[src/rtl/alu_req_arbiter.sv]
// -----------------------------------------------------------------------------
// alu_req_arbiter
//
// Shares one external combinational ALU between two requesters. Requests are
// arbitrated round-robin and only one operation is in flight at a time. The
// operands and opcode that drive the ALU are registered and held. After
// ALU_LAT cycles the ALU result is captured and returned, tagged with the
// owner's ID.
//
// Handshakes (valid/ready on both request ports and on the response port):
//   A transfer happens on a rising clk edge where valid and ready are both
//   high. A producer that raises valid keeps valid and its payload stable
//   until that edge. Ready may depend combinationally on valid. The response
//   side holds rsp_valid/rsp_data/rsp_id/rsp_err stable until it is taken.
//   Dropping a request valid before ready has no effect.
//
// Optional feature macro: ALU_OPSEL_CHECK_EN
//   Defined   : an accepted opcode above 10 does not reach the ALU. It is
//               answered at once with rsp_err=1 and rsp_data=0.
//   Undefined : every opcode goes to the ALU and rsp_err is tied low.
//
// Ports
//   clk, rst_n             clock (rising edge), async active-low reset
//   req0_valid/ready/a/b/opsel   requester 0 operation
//   req1_valid/ready/a/b/opsel   requester 1 operation
//   alu_a, alu_b, alu_opsel      registered operands/opcode to the ALU
//   alu_result                   ALU result (MUL_WIDTH bits)
//   rsp_valid/ready/data/id/err  response to the consumer
//   busy                         high whenever the FSM is not IDLE
//
// Debug: the FSM state is the internal signal "state" (type state_t).
// -----------------------------------------------------------------------------
module alu_req_arbiter #(
  parameter int WIDTH     = 8,
  parameter int MUL_WIDTH = 12,
  parameter int ALU_LAT   = 1
) (
  input  logic                 clk,
  input  logic                 rst_n,
  input  logic                 req0_valid,
  output logic                 req0_ready,
  input  logic [WIDTH-1:0]     req0_a,
  input  logic [WIDTH-1:0]     req0_b,
  input  logic [3:0]           req0_opsel,
  input  logic                 req1_valid,
  output logic                 req1_ready,
  input  logic [WIDTH-1:0]     req1_a,
  input  logic [WIDTH-1:0]     req1_b,
  input  logic [3:0]           req1_opsel,
  output logic [WIDTH-1:0]     alu_a,
  output logic [WIDTH-1:0]     alu_b,
  output logic [3:0]           alu_opsel,
  input  logic [MUL_WIDTH-1:0] alu_result,
  output logic                 rsp_valid,
  input  logic                 rsp_ready,
  output logic [MUL_WIDTH-1:0] rsp_data,
  output logic                 rsp_id,
  output logic                 rsp_err,
  output logic                 busy
);

  typedef enum logic [1:0] {
    IDLE = 2'd0,
    EXEC = 2'd1,
    RESP = 2'd2
  } state_t;

  localparam int CNT_W = (ALU_LAT > 1) ? $clog2(ALU_LAT) : 1;
  localparam logic [CNT_W-1:0] CNT_LOAD = CNT_W'(ALU_LAT - 1);

  state_t           state;
  state_t           state_nxt;
  logic [CNT_W-1:0] cnt;
  logic             last_grant;
  logic             grant;
  logic             accept;
  logic             bad_op;
  logic [WIDTH-1:0] sel_a;
  logic [WIDTH-1:0] sel_b;
  logic [3:0]       sel_opsel;

  // Round-robin: a lone requester always wins. On a tie, the requester that
  // did not win last time wins.
  always_comb begin
    grant = 1'b0;
    if (req0_valid && req1_valid) begin
      grant = ~last_grant;
    end else if (req1_valid) begin
      grant = 1'b1;
    end
  end

  assign accept     = (state == IDLE) && (req0_valid || req1_valid);
  assign req0_ready = (state == IDLE) && req0_valid && !grant;
  assign req1_ready = (state == IDLE) && req1_valid && grant;

  assign sel_a     = grant ? req1_a     : req0_a;
  assign sel_b     = grant ? req1_b     : req0_b;
  assign sel_opsel = grant ? req1_opsel : req0_opsel;

`ifdef ALU_OPSEL_CHECK_EN
  assign bad_op = (sel_opsel > 4'd10);
`else
  assign bad_op = 1'b0;
`endif

  assign busy = (state != IDLE);

  // ---------------------------------------------------------------------------
  // FSM
  // ---------------------------------------------------------------------------
  always_ff @(posedge clk or negedge rst_n) begin
    if (!rst_n) begin
      state <= IDLE;
    end else begin
      state <= state_nxt;
    end
  end

  always_comb begin
    state_nxt = state;
    case (state)
      IDLE: begin
        // A rejected opcode has no ALU work, so it goes straight to RESP.
        if (accept) begin
          state_nxt = bad_op ? RESP : EXEC;
        end
      end
      EXEC: begin
        if (cnt == '0) begin
          state_nxt = RESP;
        end
      end
      RESP: begin
        if (rsp_ready) begin
          state_nxt = IDLE;
        end
      end
      default: state_nxt = IDLE;
    endcase
  end

  // ---------------------------------------------------------------------------
  // Datapath registers
  // ---------------------------------------------------------------------------
  always_ff @(posedge clk or negedge rst_n) begin
    if (!rst_n) begin
      alu_a      <= '0;
      alu_b      <= '0;
      alu_opsel  <= '0;
      cnt        <= '0;
      last_grant <= 1'b1;
      rsp_valid  <= 1'b0;
      rsp_data   <= '0;
      rsp_id     <= 1'b0;
    end else begin
      case (state)
        IDLE: begin
          if (accept) begin
            last_grant <= grant;
            rsp_id     <= grant;
            if (bad_op) begin
              // The ALU inputs keep the previous op's values.
              rsp_valid <= 1'b1;
              rsp_data  <= '0;
            end else begin
              alu_a     <= sel_a;
              alu_b     <= sel_b;
              alu_opsel <= sel_opsel;
              cnt       <= CNT_LOAD;
            end
          end
        end
        EXEC: begin
          // The load value ALU_LAT-1 puts the capture edge exactly ALU_LAT
          // edges after the accept edge.
          if (cnt == '0) begin
            rsp_data  <= alu_result;
            rsp_valid <= 1'b1;
          end else begin
            cnt <= cnt - 1'b1;
          end
        end
        RESP: begin
          // rsp_data and rsp_id keep their last values after the handshake.
          if (rsp_ready) begin
            rsp_valid <= 1'b0;
          end
        end
        default: ;
      endcase
    end
  end

`ifdef ALU_OPSEL_CHECK_EN
  always_ff @(posedge clk or negedge rst_n) begin
    if (!rst_n) begin
      rsp_err <= 1'b0;
    end else if (state == IDLE) begin
      if (accept && bad_op) begin
        rsp_err <= 1'b1;
      end
    end else if (state == RESP) begin
      if (rsp_ready) begin
        rsp_err <= 1'b0;
      end
    end
  end
`else
  assign rsp_err = 1'b0;
`endif

endmodule

[config.mk]
export PLATFORM = ihp-sg13g2
export DESIGN_NAME = alu_req_arbiter
export DESIGN_NICKNAME = d
export VERILOG_FILES = /design/src/rtl/alu_req_arbiter.sv
export SDC_FILE = /design/constraint.sdc
export NUM_CORES = 1
export LEC_CHECK = 0
export ABC_AREA = 1
export BUFFER_PORTS_ARGS = -buffer_cell sg13g2_buf_2
export CORE_MARGIN = 24
export CORE_UTILIZATION = 48
export DETAILED_ROUTE_END_ITERATION = 8
export PLACE_DENSITY = 0.91
export REMOVE_ABC_BUFFERS = 1
export SYNTH_ARGS = -nofsm -noshare
export SYNTH_HDL_FRONTEND = slang
export SYNTH_SLANG_ARGS = --single-unit
[constraint.sdc]
create_clock -name clk -period 1.2 [get_ports clk]
set_input_delay 0.06 -clock clk [delete_from_list [all_inputs] [get_ports clk]]
set_output_delay 0.06 -clock clk [all_outputs]
set_load 0.01 [all_outputs]
==> results of run 1 <==
==> logic make-up (layout without fill, tap and decap cells) <==
family	after synthesis	count (layout)
buf+inv	50	162
mux	12	12
compound gates	6	6
simple gates	105	105
flops	37	37
other cells	1	1
==> layout make-up <==
type / instances / share of cell area [%]
Sequential cell: 37 / 42.3
Multi-Input combinational cell: 123 / 26.4
Timing Repair Buffer: 110 / 22.6
Inverter: 40 / 5.16
Clock buffer: 9 / 3.05
Clock inverter: 3 / 0.381
Tie cell: 1 / 0.169
==> synthesized netlist by cell type <==
library cell  count
a21oi_1           3
a22oi_1           1
buf_1             5
buf_2             2
buf_4             2
buf_8             1
dfrbpq_1         37
inv_1            38
inv_2             2
mux2_1           12
nand2_1          53
nand2_2           1
nand2b_1          2
nand3_1          45
nor2_1            2
nor2_2            2
o21ai_1           2
tielo             1
==> routing by layer <==
| layer | vias up | track usage (%) |
|---|---|---|
| Metal5 | - | 0 |
| Metal4 | 0 | 0 |
| Metal3 | 35 | 9.55 |
| Metal2 | 771 | 18.1 |
| Metal1 | 908 | - |
==> power by group <==
part	internal (mW)	switching (mW)	total, mW
logic	0.759	0.855	1.61
registers	2.52	0.222	2.75
clock network	0.282	0.284	0.566
total	3.56	1.36	4.93
==> registers in the layout (all words and copies together), names as in the netlist <==
register	flops
rsp_id	1
last_grant	1
state	2
rsp_data	12
alu_a	8
rsp_valid	1
alu_opsel	4
alu_b	8
==> path summary, 6_finish.rpt <==
path	end	slack (ps)	cells after the start
max	req0_ready	100	5
min	alu_a[7]	20	3
max reg2reg	alu_b[3]	140	7
min reg2reg	alu_a[6]	290	2
max in group asynchronous	alu_opsel[2]	830	2
min in group asynchronous	last_grant	70	1
==> critical path, delay by kind of cell, from the launching register on <==
family | cells | cell delay [ps]
flops | 1 | 220
buf+inv | 3 | 340
simple gates | 2 | 260
==> impl_results.md, run 1 <==
- Clock insertion delay at the later pin of the skew report: 220 ps
- Non-Filler Instances: 323
- Placed cell areas: 0.00414 mm^2
- Final Setup Violations: 0
- Most common library cell in the layout ignoring fill and taps: buf_2
- Final antenna-violating net count: 0
- Synth cell types: 18
- Total vias in the final route: 1714
- Core Region: 0.00655 mm^2
- Instance count of the mapped netlist: 211
- Via-to-Cell Ratio: 5.31
- TritonCTS Buffers: 9
- LEAKAGE: 166 nW
- Timing startpoint of the critical path: state[0]
- Area taken by multi-input logic gates: 0.00113 mm^2
- Length of the first detailed-routing pass in iterations: 4
- Worst setup path category: register to output pin
- Pin slew with the least headroom to its limit: 246 ps
- CP Data Arrival Time: 1040 ps
- Antenna diode instance count: 0
- Area used by sequential logic in the layout: 0.00181 mm^2
- Initial drt markers: 106
- Starting Density: 50.1%
- Via count of the first global-routing pass: 1748
- Utilization of the core after routing: 65.4%
- H-tree depth: 3
- Number of buffers added on ports: 93
- Routed length per placed instance: 26.0 um
- Deepest clock path buffer count: 2
- Final critical delay including setup and external delays: 1100 ps
- Overall Global Routing Usage: 6.66%
- Fin Clk Skew: 2.78 ps
- Maximum number of pins on one net before global-route repair: 9
- Area overhead of the layout relative to synthesis: 30.7%
- Number of violations of the max-capacitance limit: 0
- Final worst-path setup slack: 101 ps
- Final TNS setup: 0 ps
- Hold WC Path Type: primary input to register
- Leading cell types by total area after synthesis: dfrbpq_1 (55%), nand3_1 (12%), nand2_1 (12%), mux2_1 (6.6%), inv_1 (6.3%)
- Worst path slowest cell: dfrbpq_1
- Highest-count cells in the layout ignoring fill and taps: buf_2 (93), nand2_1 (53), nand3_1 (45), inv_1 (41), dfrbpq_1 (37)
- Global-route wire length before repair: 12300 um
- Worst VDD drop: 0.0137 V
- Die Ht: 131 um
- Boundary pin count: 95
- Number of cells after detailed placement: 311
- Share of cells above drive strength 1: 33.1%
- Hold Slack: 24.0 ps
- Clock Pin Slew Worst Setup and Hold Paths: 40 ps
- Detailed Place HPWL: 6960 um
- Residual DRC: 0
- Total clock sinks: 37
- Largest incremental delay on the critical path: 220 ps
- Main combinational cell family by area after synthesis: simple AND/OR/NAND/NOR gates
- CTS tree: built
- Worst hold start: req1_a[7]
- Antenna violations before repair: 0
- Metal2 Routed Length: 4720 um
- Buffer count from post-CTS setup fixing: 0
- CTS Hold Buffers Added: 0
- Count of state elements after synthesis: 37
- Power after layout: 4.93 mW
- Standard-cell row count: 21
- Worst setup slack after placement: 178 ps
- Tapcells inserted: 0
- Metal3 WL post-DR: 3460 um
- RSZ-0062 raised after global routing: false
- Mean cell area of the mapped netlist: 15.5 um^2
- Top layer reached by signal wires: Metal4
- Endpoint type of the worst setup path: output pin
- R2R Path Start: state[0]
- Post-cts resize count: 0
- Multiplexer area fraction after synthesis: 6.64%
- Crit Path Max Fanout: 8
- Buffer cell driving the clock tree root: buf_4
- Area share of the leading cell type in the synthesized netlist: 55.3%
- Area of the mapped netlist: 0.00328 mm^2
- Required time at the worst-slack endpoint: 1140 ps
- XOR/XNOR share of the synthesized area: 0%
- Total of fill cells in the finished design: 345
- Weighted congestion reported at the end of routability-driven placement: 0.552
- Max-fanout violation count: 0
- Cell Chain, Critical Path: nor2_2 -> buf_1 -> nand2_1 -> inv_1 -> buf_2
- Warning count from the yosys run: 1
- Total grt overflow: 0
- Final wirelength: 8390 um
- Kind of start point of the critical path: register
- Power Dens Cells: 1150 mW/mm^2
- Slew headroom: 90.2%
- Die width: 131 um
- Wire length on Metal4: 210 um
- Tcrit/Tclk final: 91.6%
- Final hold violation count: 0
- Post-synthesis compound-gate area fraction: 1.71%
- Layout net count: 379
- Die Footprint: 0.0171 mm^2
- Run status: finished, final reports clean
- Leading area contributor after synthesis: dfrbpq_1
- Timing-limited maximum frequency: 910 MHz
- Sequential element share of the synthesized area: 55.3%
- Final design instance area without fill: 0.00429 mm^2
- Max Slew Vio Count: 0
- Fraction of the mapped netlist area in simple logic gates: 26.2%
Power figures use the tool's default switching activity.
==> run 2: changes to the inputs <==
==> constraint.sdc (replaced) <==
create_clock -name clk -period 1.2 [get_ports clk]
set_input_delay 0.06 -clock clk [delete_from_list [all_inputs] [get_ports clk]]
set_output_delay 0.06 -clock clk [all_outputs]
set_load 0.005 [all_outputs]
==> run 2 against run 1 <==
Net effect: combinational power down 6%; clock power down 3%; sequential cell count unchanged; via count down 0.88%; design area up 0.17%; non-clock buffer count up 1; hold slack better by 2.7 ps; power down 2.7%; die area unchanged; clock skew about the same; first-iteration DRC count up 7.5%; critical path depth unchanged; critical path type unchanged.
==> impl_results.md, run 2 (synthesis gave the netlist of run 1 again) <==
- Run status: finished, final reports clean
- Boundary pin count: 95 (unchanged)
- Register with the highest flop count: rsp_data
- Initial drt markers: 114 (+7.5%)
- Worst setup path category: register to output pin
- Antenna diode instance count: 0 (unchanged)
- Final worst-path setup slack: 117 ps (+16.7 ps)
- Logic pwr share: 31.4% (-1.4 points)
- Largest registers ranked by flip-flop count: rsp_data x12, alu_a x8, alu_b x8
- Worst hold start: req1_opsel[3]
- Die width: 131 um (unchanged)
- Buffer count from post-CTS setup fixing: 0 (unchanged)
- Non-Filler Instances: 324 (+0.31%)
- Most common library cell in the layout ignoring fill and taps: buf_2
- Share of total power consumed by net switching: 25.6% (-2.0 points)
- Critical R2R Capture: alu_b[4]
- Buffer cell driving the clock tree root: buf_4
- Worst setup slack after placement: 196 ps (+17.8 ps)
- Global-route wire length before repair: 12300 um (-0.76%)
- Final hold violation count: 0 (unchanged)
- Required time at the worst-slack endpoint: 1140 ps (about the same)
- Antenna violations before repair: 0 (unchanged)
- Pin slew with the least headroom to its limit: 230 ps (-16.2 ps)
- Crit Path Max Fanout: 8 (unchanged)
- Routed length per placed instance: 25.2 um (-2.9%)
- R2R cell count: 6 (-1)
- Die Footprint: 0.0171 mm^2 (unchanged)
- Number of flip-flops under the largest register name: 12 (unchanged)
- Length of the first detailed-routing pass in iterations: 4 (unchanged)
- CTS Hold Buffers Added: 0 (unchanged)
- Detailed Place HPWL: 6900 um (-0.85%)
- Endpoint type of the worst setup path: output pin
- Core Region: 0.00655 mm^2 (unchanged)
- Layout net count: 380 (+0.26%)
- Setup slack of the most critical reg-to-reg path: 180 ps (+40 ps)
- Hold Path Sink: alu_opsel[3]
- Total clock sinks: 37 (unchanged)
- Hold path depth: 3 (unchanged)
- Maximum number of pins on one net before global-route repair: 9 (unchanged)
- Tcrit/Tclk final: 90.2% (-1.4 points)
- Weighted congestion reported at the end of routability-driven placement: 0.553 (about the same)
- Final critical delay including setup and external delays: 1080 ps (-16.7 ps)
- Post-cts resize count: 0 (unchanged)
- Total vias in the final route: 1699 (-0.88%)
- Number of violations of the max-capacitance limit: 0 (unchanged)
- Overall Global Routing Usage: 6.52% (-0.14 points)
- TritonCTS Buffers: 9 (unchanged)
- Kind of start point of the critical path: register
- Final TNS setup: 0 ps (unchanged)
- Power Dens Cells: 1120 mW/mm^2 (-2.9%)
- Area overhead of the layout relative to synthesis: 30.9%
- Max Slew Vio Count: 0 (unchanged)
- Via count of the first global-routing pass: 1795 (+2.7%)
- RSZ-0062 raised after global routing: false
- LEAKAGE: 166 nW (+0.54%)
- Starting Density: 50.1% (unchanged)
- CP Data Arrival Time: 1020 ps (-20 ps)
- Slew headroom: 90.8% (+0.65 points)
- Max-fanout violation count: 0 (unchanged)
- Highest-count cells in the layout ignoring fill and taps: buf_2 (93), nand2_1 (53), nand3_1 (45), inv_1 (41), dfrbpq_1 (37)
- CTS tree: built
- Hold WC Path Type: primary input to register
- Number of cells after detailed placement: 312 (+0.32%)
- Cell Int Power: 3.56 mW (about the same)
- Timing-limited maximum frequency: 924 MHz (+1.5%)
- Final wirelength: 8180 um (-2.6%)
- Clock insertion delay at the later pin of the skew report: 220 ps (about the same)
- Cell Chain, Critical Path: nor2_2 -> buf_1 -> nand2_1 -> inv_1 -> buf_2
- Share of cells above drive strength 1: 33.0% (-0.10 points)
- Worst path slowest cell: dfrbpq_1
- Number of buffers added on ports: 93 (unchanged)
- Deepest clock path buffer count: 2 (unchanged)
- Worst VDD drop: 0.0135 V (-1.7%)
- Fin Clk Skew: 2.44 ps (-0.347 ps)
- Standard-cell row count: 21 (unchanged)
- R2R Path Start: state[0]
- Largest incremental delay on the critical path: 210 ps (about the same)
- H-tree depth: 3 (unchanged)
- Via-to-Cell Ratio: 5.24 (-1.2%)
- Clock Pin Slew Worst Setup and Hold Paths: 40 ps (about the same)
- Share of total power in the clock network: 11.5% (about the same)
- Die Ht: 131 um (unchanged)
- Total grt overflow: 0 (unchanged)
- Tapcells inserted: 0 (unchanged)
- Switching power: 1.23 mW (-9.8%)
- Final antenna-violating net count: 0 (unchanged)
- Final Setup Violations: 0 (unchanged)
- Sequential share of power: 57.1% (+1.4 points)
- Residual DRC: 0 (unchanged)
run 2: worst max-delay path by stage:
stage	slack (ps)	end	from	depth (start not counted)
finish	120	req0_ready	state[0]	5
global route	8	req0_ready	state[0]	5
CTS	110	req0_ready	state[0]	5
detailed placement	200	alu_b[2]	state[0]	7
global placement	260	rsp_data[11]	state[1]	3
floorplan	100	alu_a[7]	state[1]	6
run 2: layout make-up:
| class | count | area (um^2) |
|---|---|---|
| sequential | 37 | 1810 |
| clock buffer | 9 | 131 |
| inverter | 40 | 221 |
| timing repair buffer | 111 | 974 |
| clock inverter | 3 | 16.3 |
| multi-input combinational | 123 | 1130 |
| fill | 338 | 2260 |
| tie | 1 | 7.26 |
run 2: per-layer routing:
| layer | wire (um) | share of wire, % | GRT usage (%) |
|---|---|---|---|
| Metal3 | 3520 | 43 | 9.94 |
| Metal5 | 0 | 0 | 0 |
| Metal4 | 173 | 2.1 | 0 |
| Metal2 | 4480 | 55 | 16.9 |
run 2: power groups by stage:
stage / clock network [mW] / logic (mW) / registers [mW]
3_5_place_dp: 0 / 1.53 / 2.75
6_report: 0.550 / 1.51 / 2.73
3_3_place_gp: 0 / 1.47 / 2.73
4_1_cts: 0.563 / 1.53 / 2.74
5_1_grt: 0.610 / 1.69 / 2.78
2_1_floorplan: 0 / 0.702 / 2.72
run 2: per-stage QoR:
stage | cell area [um^2] | total power [mW] | hold slack [ps] | util, %
global route | 4290 | 5.08 | 11.8 | 65.5
CTS | 4290 | 4.83 | 21.3 | 65.5
global placement | 4150 | 4.20 | 250 | 63.3
floorplan | 3170 | 3.43 | 157 | -
detailed placement | 4150 | 4.28 | 255 | 63.3
finish | 4290 | 4.79 | 26.7 | 65.5
run 2: worst max-delay path, delay by kind of cell, from the launching register on:
| kind | cells | cell delay (ps) |
|---|---|---|
| and+or+nand+nor | 2 | 260 |
| buffers and inverters | 3 | 330 |
| DFF | 1 | 210 |
==> run 3: changes to the inputs <==
- CORE_MARGIN: 24 -> default
- PLACE_DENSITY: 0.91 -> 0.84
==> run 3 against run 2 <==
Net effect: clock power is 0.7% higher; combinational power about the same; register-to-register slack better by 50 ps; wire length is 8.8% lower; core utilization up 0.88 points; setup slack better by 55 ps; hold slack better by 2.1 ps; die area decreased by 19%; count of clock-buffer cells in the layout unchanged; cell count grew 0.93%; power is 0.30% lower; fmax increased by 5.4%.
==> impl_results.md, run 3 (synthesis gave the netlist of run 1 again) <==
- Power Dens Cells: 1100 mW/mm^2 (-1.0%)
- Total of fill cells in the finished design: 339 (+0.30%)
- Weighted congestion reported at the end of routability-driven placement: 0.524 (-5.3%)
- Layout net count: 383 (+0.79%)
- Buffer cell driving the clock tree root: buf_4
- Initial drt markers: 58 (-49%)
- Die width: 118 um (-9.9%)
- CTS Hold Buffers Added: 0 (unchanged)
- Stages on worst setup path: 5 (unchanged)
- Wire length on Metal4: 117 um (-32%)
- Deepest clock path buffer count: 2 (unchanged)
- Antenna diode instance count: 0 (unchanged)
- Pin slew with the least headroom to its limit: 290 ps (+59.9 ps)
- Most common library cell in the layout ignoring fill and taps: buf_2
- Routed length per placed instance: 22.8 um (-9.6%)
- Via-to-Cell Ratio: 4.94 (-5.8%)
- Post-cts resize count: 0 (unchanged)
- Residual DRC: 0 (unchanged)
- Final design instance area without fill: 0.00433 mm^2 (+0.76%)
- Boundary pin count: 95 (unchanged)
- Number of flip-flops under the largest register name: 12 (unchanged)
- Antenna violations before repair: 0 (unchanged)
- Die Ht: 118 um (-9.9%)
- Final worst-path setup slack: 173 ps (+55.2 ps)
- Switching power: 1.19 mW (-3.4%)
- Sequential share of power: 57.0% (about the same)
- Final wirelength: 7460 um (-8.8%)
- Buffer count from post-CTS setup fixing: 0 (unchanged)
- Via count of the first global-routing pass: 1797 (+0.11%)
- R2R cell count: 7 (+1)
- Share of cells above drive strength 1: 33.6% (+0.61 points)
- Largest incremental delay on the critical path: 230 ps (+20 ps)
- Register with the highest flop count: rsp_data
- Final antenna-violating net count: 0 (unchanged)
- Timing-limited maximum frequency: 973 MHz (+5.4%)
- Die Footprint: 0.0138 mm^2 (-19%)
- Length of the first detailed-routing pass in iterations: 4 (unchanged)
- Final Setup Violations: 0 (unchanged)
- Clock insertion delay at the later pin of the skew report: 220 ps (about the same)
- LEAKAGE: 163 nW (-2.2%)
- Maximum number of pins on one net before global-route repair: 9 (unchanged)
- Total grt overflow: 0 (unchanged)
- Total vias in the final route: 1615 (-4.9%)
- Cell Int Power: 3.59 mW (+0.78%)
- Tcrit/Tclk final: 85.6% (-4.6 points)
- Share of total power in the clock network: 11.6% (about the same)
- Kind of start point of the critical path: register
- Non-Filler Instances: 327 (+0.93%)
- Required time at the worst-slack endpoint: 1140 ps (about the same)
- Placed cell areas: 0.00418 mm^2 (+0.79%)
- Kind of cell adding the most delay to the critical path: compound AO/OA/AOI/OAI gates
- Metal2 Routed Length: 4290 um (-4.2%)
- TritonCTS Buffers: 9 (unchanged)
- Worst path slowest cell: a21oi_1
- Number of buffers and inverters on the critical path: 3 (unchanged)
- Endpoint type of the worst setup path: output pin
- Area overhead of the layout relative to synthesis: 31.9%
- Cell Chain, Critical Path: inv_1 -> a21oi_1 -> nand2_1 -> inv_1 -> buf_2
- Hold path depth: 2 (-1)
- Global-route wire length before repair: 11800 um (-4.0%)
- CP Data Arrival Time: 970 ps (-50 ps)
- Area taken by multi-input logic gates: 0.00113 mm^2 (unchanged)
- Worst VDD drop: 0.00697 V (-48%)
- Slew headroom: 88.4% (-2.4 points)
- Final TNS setup: 0 ps (unchanged)
- H-tree depth: 3 (unchanged)
- Final hold violation count: 0 (unchanged)
- CTS tree: built
- Highest-count cells in the layout ignoring fill and taps: buf_2 (95), nand2_1 (53), nand3_1 (45), inv_1 (41), dfrbpq_1 (37)
- Fin Clk Skew: 1.53 ps (-0.902 ps)
- Worst setup slack after placement: 223 ps (+27.4 ps)
- Share of total power consumed by net switching: 24.8% (-0.81 points)
- Core Region: 0.00652 mm^2 (-0.58%)
- Metal3 WL post-DR: 3050 um (-13%)
- Starting Density: 50.3% (+0.29 points)
- Number of cells after detailed placement: 315 (+0.96%)
- Most used cell, CP: inv_1
- Power after layout: 4.78 mW (-0.30%)
- Standard-cell row count: 21 (unchanged)
- Tapcells inserted: 0 (unchanged)
- Run status: finished, final reports clean
- Max Slew Vio Count: 0 (unchanged)
- Logic pwr share: 31.4% (about the same)
- Area used by sequential logic in the layout: 0.00181 mm^2 (unchanged)
- Largest registers ranked by flip-flop count: rsp_data x12, alu_a x8, alu_b x8
- Final critical delay including setup and external delays: 1030 ps (-55.2 ps)
- Max-fanout violation count: 0 (unchanged)
- Detailed Place HPWL: 6250 um (-9.5%)
- Clock Pin Slew Worst Setup and Hold Paths: 40 ps (about the same)
- Number of buffers added on ports: 93 (unchanged)
- Hold WC Path Type: primary input to register
- RSZ-0062 raised after global routing: false
- Worst setup path category: register to output pin
- Total clock sinks: 37 (unchanged)
- Crit Path Max Fanout: 6 (-2)
- Overall Global Routing Usage: 7.79% (+1.3 points)
- Number of violations of the max-capacitance limit: 0 (unchanged)
run 3: area by class of cell:
cell class,count,area share [%]
clock buffer,9,3.02
sequential,37,41.9
inverter,40,5.12
timing repair buffer,114,23.3
clock inverter,3,0.377
multi-input combinational,123,26.2
tie,1,0.168
run 3: routing by layer:
| layer | global-route usage (%) | share of wire, % |
|---|---|---|
| Metal4 | 0 | 1.6 |
| Metal3 | 11.4 | 41 |
| Metal2 | 20.9 | 58 |
| Metal5 | 0 | 0 |
run 3: metrics by stage:
stage / utilization, % / hold slack, ps
final: 66.4 / 28.8
after global routing: 66.4 / 9.35
after CTS: 66.4 / 21.9
after detailed placement: 64.2 / 253
after global placement: 64.2 / 246
after floorplan: - / 157
run 3: final timing paths:
kind,startpoint,endpoint,slack [ps]
max in group asynchronous,rst_n,alu_a[3],720
worst min register to register,alu_b[1],alu_b[1],290
min in group asynchronous,rst_n,rsp_data[4],70
worst min-delay path,alu_result[11],rsp_data[11],30
worst max register to register,state[1],alu_b[5],230
worst max-delay path,last_grant,req1_ready,170
run 3: worst register-to-register path, stage delays in order, from the launching register on:
cell	delay [ps]
dfrbpq_1	200
nor2_2	80
inv_2	40
nor2_2	110
buf_1	140
buf_4	140
nand3_1	100
nand2_1	40
run 3: power by group through the flow:
stage	Sequential (mW)	Combinational, mW	Clock (mW)
after floorplan	2.72	0.702	0
after global placement	2.73	1.49	0
after detailed placement	2.75	1.53	0
after CTS	2.73	1.54	0.565
after global routing	2.78	1.69	0.614
final	2.72	1.50	0.554
